===== src/rtl/bus_grant_arbiter.sv =====
// Round-robin CPU bus arbiter: registered one-hot grant plus bus-select index, one dead cycle between owners.
// Optional ownership timeout is built when BUS_ARB_TIMEOUT_EN is defined.
module bus_grant_arbiter #(
  parameter int NUM_REQ = 24,
  parameter int TIMEOUT = 16
) (
  input  logic               i_clk,
  input  logic               i_clr_n,
  input  logic [NUM_REQ-1:0] i_req,
  input  logic               i_release,
  input  logic               i_lock,
  output logic [31:0]        o_grant,
  output logic [4:0]         o_bus_sel,
  output logic               o_busy,
  output logic               o_timeout_err
);

  typedef enum logic [1:0] {
    ST_IDLE = 2'd0,
    ST_OWN  = 2'd1,
    ST_TURN = 2'd2
  } state_t;

  localparam logic [4:0] SEL_IDLE = 5'd31;

  state_t      r_state, w_state_nxt;
  logic [31:0] r_grant, w_grant_nxt;
  logic [4:0]  r_bus_sel, w_sel_nxt;
  logic [4:0]  r_ptr, w_ptr_nxt;
  logic        r_to_err;

  logic [31:0] w_req32;
  logic        w_found;
  logic [4:0]  w_win;
  logic        w_timeout;
  logic        w_owner_done;

  always_comb begin
    w_req32 = '0;
    w_req32[NUM_REQ-1:0] = i_req;
  end

  // Scan from ptr+1 upward, wrapping at NUM_REQ; the first set request wins.
  always_comb begin
    logic [5:0] idx;
    w_found = 1'b0;
    w_win   = '0;
    idx     = '0;
    for (int i = 1; i <= NUM_REQ; i++) begin
      idx = {1'b0, r_ptr} + 6'(i);
      if (idx >= 6'(NUM_REQ)) idx = idx - 6'(NUM_REQ);
      if (!w_found && w_req32[idx[4:0]]) begin
        w_found = 1'b1;
        w_win   = idx[4:0];
      end
    end
  end

`ifdef BUS_ARB_TIMEOUT_EN
  localparam int CNT_W = $clog2(TIMEOUT) + 1;

  logic [CNT_W-1:0] r_cnt, w_cnt_nxt;

  assign w_timeout = (r_state == ST_OWN) && !i_lock &&
                     (r_cnt == CNT_W'(TIMEOUT - 1));

  // Counter sits at zero outside OWN, so it is already clear on entry.
  always_comb begin
    w_cnt_nxt = r_cnt;
    if (r_state != ST_OWN)
      w_cnt_nxt = '0;
    else if (!i_lock)
      w_cnt_nxt = r_cnt + CNT_W'(1);
  end

  always_ff @(posedge i_clk or negedge i_clr_n) begin
    if (!i_clr_n)
      r_cnt <= '0;
    else
      r_cnt <= w_cnt_nxt;
  end
`else
  logic [1:0] w_unused_cfg;
  assign w_unused_cfg = {i_lock, TIMEOUT[0]};
  assign w_timeout    = 1'b0;
`endif

  assign w_owner_done = i_release || !w_req32[r_bus_sel] || w_timeout;

  always_comb begin
    w_state_nxt = r_state;
    w_grant_nxt = r_grant;
    w_sel_nxt   = r_bus_sel;
    w_ptr_nxt   = r_ptr;
    case (r_state)
      ST_IDLE, ST_TURN: begin
        if (w_found) begin
          w_state_nxt = ST_OWN;
          w_grant_nxt = 32'd1 << w_win;
          w_sel_nxt   = w_win;
          w_ptr_nxt   = w_win;
        end else begin
          w_state_nxt = ST_IDLE;
          w_grant_nxt = '0;
          w_sel_nxt   = SEL_IDLE;
        end
      end
      ST_OWN: begin
        // Other requesters are not considered here; they compete in TURN.
        if (w_owner_done) begin
          w_state_nxt = ST_TURN;
          w_grant_nxt = '0;
          w_sel_nxt   = SEL_IDLE;
        end
      end
      default: begin
        w_state_nxt = ST_IDLE;
        w_grant_nxt = '0;
        w_sel_nxt   = SEL_IDLE;
      end
    endcase
  end

  always_ff @(posedge i_clk or negedge i_clr_n) begin
    if (!i_clr_n) begin
      r_state   <= ST_IDLE;
      r_grant   <= '0;
      r_bus_sel <= SEL_IDLE;
      r_ptr     <= 5'(NUM_REQ - 1);
      r_to_err  <= 1'b0;
    end else begin
      r_state   <= w_state_nxt;
      r_grant   <= w_grant_nxt;
      r_bus_sel <= w_sel_nxt;
      r_ptr     <= w_ptr_nxt;
      r_to_err  <= w_timeout;
    end
  end

  assign o_grant       = r_grant;
  assign o_bus_sel     = r_bus_sel;
  assign o_busy        = (r_state == ST_OWN);
  assign o_timeout_err = r_to_err;

endmodule


===== config.mk =====
export PLATFORM = ihp-sg13g2
export DESIGN_NAME = bus_grant_arbiter
export DESIGN_NICKNAME = d
export VERILOG_FILES = /design/src/rtl/bus_grant_arbiter.sv
export SDC_FILE = /design/constraint.sdc
export NUM_CORES = 1
export LEC_CHECK = 0
export ABC_AREA = 1
export BUFFER_PORTS_ARGS = -buffer_cell sg13g2_buf_4
export CAP_MARGIN = 10
export CORE_MARGIN = 24
export CORE_UTILIZATION = 30
export DETAILED_ROUTE_END_ITERATION = 12
export PLACE_DENSITY_LB_ADDON = 0.08
export SYNTH_ARGS = -nofsm -noshare
export SYNTH_HDL_FRONTEND = slang
export SYNTH_SLANG_ARGS = --single-unit

===== constraint.sdc =====
create_clock -name i_clk -period 4.3 [get_ports i_clk]
set_input_delay 0.645 -clock i_clk [delete_from_list [all_inputs] [get_ports i_clk]]
set_output_delay 0.645 -clock i_clk [all_outputs]
set_load 0.005 [all_outputs]

==> results of run 1 <==
[final timing paths]
kind / slack (ns) / end / start / cells after the start
max: 0.43 / o_grant[6] / r_ptr[1] / 29
min: 0.29 / o_grant[6] / o_grant[6] / 2
max reg2reg: 0.43 / o_grant[6] / r_ptr[1] / 29
min reg2reg: 0.29 / o_grant[6] / o_grant[6] / 2
max in group asynchronous: 3.07 / o_grant[0] / i_clr_n / 3
min in group asynchronous: 0.69 / o_grant[16] / i_clr_n / 1
[per-layer routing]
layer   part of all wire [%]  GRT usage [%]
Metal2                    48           17.2
Metal5                 0.029              0
Metal4                   3.4              0
Metal3                    49           13.3
[metrics by stage]
step	hold slack [ns]	std cells	worst slack (ns)	util, %	area, um^2
2_1_floorplan	0.279	889	1.29	-	8830
3_3_place_gp	0.289	947	0.395	33.6	9540
3_5_place_dp	0.288	947	0.375	33.6	9540
4_1_cts	0.294	960	0.389	34.4	9770
5_1_grt	0.304	960	0.0206	34.4	9780
6_report	0.293	960	0.430	34.4	9780
[logic make-up (layout without fill, tap and decap cells)]
family,count (synthesis),in the layout
DFF,36,36
and+or+nand+nor,564,564
xor gates and xnor gates,4,4
buffers and inverters,155,226
muxes,3,3
other,1,9
AOI/OAI and AO/OA,118,118
[worst max-delay path: cells and delay by family (launching register included)]
kind	cells	cell delay, ns
DFF	1	0.23
AOI/OAI and AO/OA	2	0.25
buffers and inverters	3	0.41
and+or+nand+nor	24	2.87
[registers in the layout, indices dropped and copies added (netlist names)]
signal / cells
o_grant: 24
r_state: 2
o_bus_sel: 5
r_ptr: 5
[area by class of cell]
type | instances | area share (%)
Multi-Input combinational cell | 689 | 60.8
Sequential cell | 36 | 18.0
Timing Repair Buffer | 101 | 11.8
Inverter | 112 | 6.38
Clock buffer | 9 | 2.17
Tie cell | 9 | 0.668
Clock inverter | 4 | 0.223
[placed cells by master, fill, tap and decap left out, types with 5 or more instances in the layout]
cell type | netlist | final
a21o_1 | 8 | 8
a21oi_1 | 46 | 46
a22oi_1 | 10 | 10
and2_1 | 13 | 13
buf_1 | 20 | 39
buf_2 | 13 | 6
buf_4 | 7 | 56
buf_8 | 3 | 9
dfrbpq_1 | 36 | 36
inv_1 | 106 | 110
inv_2 | 5 | 5
nand2_1 | 248 | 248
nand2b_1 | 19 | 19
nand3_1 | 112 | 112
nand4_1 | 14 | 14
nor2_1 | 84 | 84
nor2_2 | 10 | 10
nor2b_1 | 16 | 16
nor3_1 | 21 | 20
nor3_2 | 11 | 12
nor4_1 | 5 | 5
o21ai_1 | 49 | 49
tielo | 1 | 9
[timing repair]
item,in CTS,in global routing
resized for setup,0,1
endpoints found under the setup margin,0,22
setup buffers,0,0
==> out/qor.csv, run 1 <==
metric;value;unit
status;complete, no violations;
drv_cap;0;
clockBufferDepth;2;
dpl.hpwl;23.5;mm
cp_data_arrival_time;3.92;ns
routed-wl-metal4;932;um
required;4.35;ns
fmax;258;MHz
synth_xor_area_share;0.662;%
synth_top_cell_by_area;nand2_1;
drcViolationCount;0;
syn-cell-area;8770;um^2
rows;44;
dr.first_iter.drc_count;317;
slew_headroom;81.7;%
grt_max_degree;9;
num_antenna_cells;0;
grt_setup_unrepaired;no;
fill_cells;2051;
tightest_slew;0.459;ns
dr.pass1.iters;5;
synth_mux_area_share;0.621;%
slowest_delay;0.23;ns
path_class;register to register;
cp_max_fo;8;
critPathSlowestCell;dfrbpq_1;
initial_utilization;30.8;%
cpMostUsedCell;nand2_1;
setup_tns;0;ns
place.gp.congestion;0.494;
grt_overflow_total;0;
track_usage;7.53;%
multi_input_area;5940;um^2
clk_latency;0.17;ns
avgSynthCellArea;9.95;um^2
synth_seq_cells;36;
areaGrowthSynthToFinish;11.6;%
nets;986;
synth-compound-area-share;13.1;%
regArea;1760;um^2
fp.dieArea;47900;um^2
drv_fanout;0;
ys_seq_area_share;20.1;%
synth.top_cells.by_area;nand2_1 (21%), dfrbpq_1 (20%), nand3_1 (12%);
cts_tree;done;
setup_viol;0;
skew;0.00316;ns
via_per_inst;6.13;
die_y;219;um
wl;27.2;mm
core;28400;um^2
cts_sinks;36;
grt_first_pass_wirelength;40.8;mm
wl_metal3;13.3;mm
drtAntennaViolNets;0;
ys.flop_type;dfrbpq_1;
layout-drive-gt1-share;11.1;%
die_width;219;um
yosysMostFrequentCell;nand2_1;
synth_comb_area_leader;simple AND/OR/NAND/NOR gates;
grt_pass1_vias;5977;
cts_hold_buf;0;
synth_top_area_share;20.5;%
taps;0;
fin_crit_sh;90.0;%
io_buffers;56;
end_kind;register;
synth_warnings;1;
wl_per_cell;28.3;um
yosys.area_share.simple;53.4;%
clkSlewWorstSetupHoldPaths;0.03;ns
drt-metal2-wl;13.0;mm
htree_levels;3;
vias;5885;
synth_commonest_cells;nand2_1 (248), nand3_1 (112), inv_1 (106);
start_kind;register;
root_buffer;buf_8;
worstHoldPathType;register to register;
slew_viol_final;0;
ys_types;34;
synthCells;881;
cts-buffers-inserted;9;
hold_viol;0;
grt_antenna_before_repair;0;
ios;67;
period_needed;3.87;ns
Power of run 1 is not shown: default switching activity piles up to over one toggle a cycle in this logic, so the estimate is an artifact.
==> run 2: changes to the inputs <==
Settings changed: PLACE_DENSITY_LB_ADDON 0.08 to 0.25.
==> out/qor.csv, run 2 (synthesis results as in run 1) <==
metric;value;unit;change
cts_tree;done;;
dr.first_iter.drc_count;330;;+4.1%
drv_fanout;0;;unchanged
cp_num_buf_inv;5;;+2
r2r_cells;29;;unchanged
slew_headroom;85.0;%;+3.3 points
via_per_inst;6.16;;+0.41%
htree_levels;3;;unchanged
clk_latency;0.17;ns;about the same
slowest_delay;0.32;ns;+0.09 ns
hold_path.startpoint;o_grant[16];;
holdPathStages;2;;unchanged
tightest_slew;0.377;ns;-0.0819 ns
metal4_usage;0.367;%;+0.37 points
setup_tns;0;ns;unchanged
grt.busiest_layer;Metal2;;
grt_use_metal3;11.3;%;-2.0 points
grt_pass1_vias;5744;;-3.9%
path_class;register to register;;
drv_cap;0;;unchanged
grt_first_pass_wirelength;38.2;mm;-6.4%
nets;990;;+0.41%
fmax;259;MHz;+0.17%
cts_hold_buf;0;;unchanged
grt_antenna_before_repair;0;;unchanged
die_y;219;um;unchanged
drcViolationCount;0;;unchanged
r2r_end;o_grant[23];;
required;4.35;ns;about the same
dpl.hpwl;21.6;mm;-8.0%
final_core_utilization;34.5;%;+0.051 points
dr.pass1.iters;4;;-1
rows;44;;unchanged
final_cells;964;;+0.42%
die_width;219;um;unchanged
worstHoldPathType;register to register;;
critPathTopFamily;simple AND/OR/NAND/NOR gates;;
drt-metal2-wl;12.2;mm;-6.2%
skew;0.00224;ns;-0.000916 ns
fill_cells;2024;;-1.3%
fin_crit_sh;89.9;%;-0.15 points
reg2reg_from;r_ptr[0];;
initial_utilization;30.8;%;unchanged
root_buffer;buf_8;;
start_kind;register;;
hold_viol;0;;unchanged
slew_viol_final;0;;unchanged
grt_max_degree;9;;unchanged
clockBufferDepth;2;;unchanged
period_needed;3.86;ns;-0.00638 ns
critPathSlowestCell;nor3_1;;
largest_reg_flops;24;;unchanged
setup_viol;0;;unchanged
layout-drive-gt1-share;10.6;%;-0.56 points
end_kind;register;;
core;28400;um^2;unchanged
ios;67;;unchanged
wl_per_cell;25.9;um;-8.6%
vias;5934;;+0.83%
io_buffers;56;;unchanged
dp.cells;949;;+0.21%
holdWs;0.297;ns;+0.00404 ns
layout_commonest_cell;nand2_1;;
track_usage;6.94;%;-0.58 points
num_antenna_cells;0;;unchanged
cts-buffers-inserted;9;;unchanged
routed-wl-metal4;1.36;mm;+46%
areaGrowthSynthToFinish;11.7;%;
place.gp.congestion;0.530;;+7.3%
cts_sinks;36;;unchanged
ff2ff_setup_slack;0.44;ns;about the same
wl_metal3;11.4;mm;-14%
taps;0;;unchanged
wl;25.0;mm;-8.2%
grt.metal2_usage;16.7;%;-0.45 points
cp_max_fo;8;;unchanged
clkSlewWorstSetupHoldPaths;0.03;ns;about the same
final_cell_mix;nand2_1 (248), nand3_1 (112), inv_1 (110);;
cp_data_arrival_time;3.91;ns;about the same
holdPathEnd;o_grant[16];;
grt_overflow_total;0;;unchanged
drtAntennaViolNets;0;;unchanged
fp.dieArea;47900;um^2;unchanged
status;complete, no violations;;
-- run 2: changes by cell type in the layout (fill, tap and decap cells not counted) --
cell / before / now
nor3_2: 12 / 11
nor3_1: 20 / 21
buf_2: 6 / 2
buf_1: 39 / 47
-- run 2: tightest hold or removal path, cell delays in order, from the launching register on --
cell	delay [ns]
dfrbpq_1	0.18
nand2_1	0.04
nand2_1	0.04
-- run 2: stage by stage --
step                worst slack [ns]  cell area (um^2)
floorplan                       1.29              8830
global placement               0.407              9550
detailed placement             0.398              9550
CTS                            0.387              9780
global route                -0.00144              9800
finish                         0.436              9800
-- run 2: layout make-up --
| type | count | area, um^2 | share of cell area, % |
|---|---|---|---|
| clock buffers | 9 | 212 | 2.17 |
| clock inverters | 4 | 21.8 | 0.222 |
| inverters | 112 | 624 | 6.37 |
| multi-input cells | 689 | 5940 | 60.6 |
| flip-flops and latches | 36 | 1760 | 18.0 |
| tie cells | 9 | 65.3 | 0.667 |
| repair buffers | 105 | 1170 | 12.0 |
-- run 2: worst max path at each step --
stage | from | cells past startpoint | endpoint | slack (ns)
3_5_place_dp | r_ptr[0] | 26 | o_grant[23] | 0.40
2_1_floorplan | i_req[16] | 26 | o_grant[13] | 1.29
5_1_grt | r_ptr[0] | 29 | o_grant[23] | -0.001
6_report | r_ptr[0] | 29 | o_grant[23] | 0.44
4_1_cts | r_ptr[0] | 26 | o_grant[23] | 0.39
3_3_place_gp | r_ptr[0] | 26 | o_grant[23] | 0.41
-- run 2: what timing repair did --
item,in CTS,in global routing
endpoints found under the setup margin,0,10
gates resized for setup,0,0
setup buffers,0,2
-- run 2: layer usage --
metal   vias to the layer above  share of wire, %
Metal1                     3017                 -
Metal2                     2723                49
Metal3                      190                46
Metal4                        4               5.5
Metal5                        -              0.22
Power of run 2 is left out for the same reason.
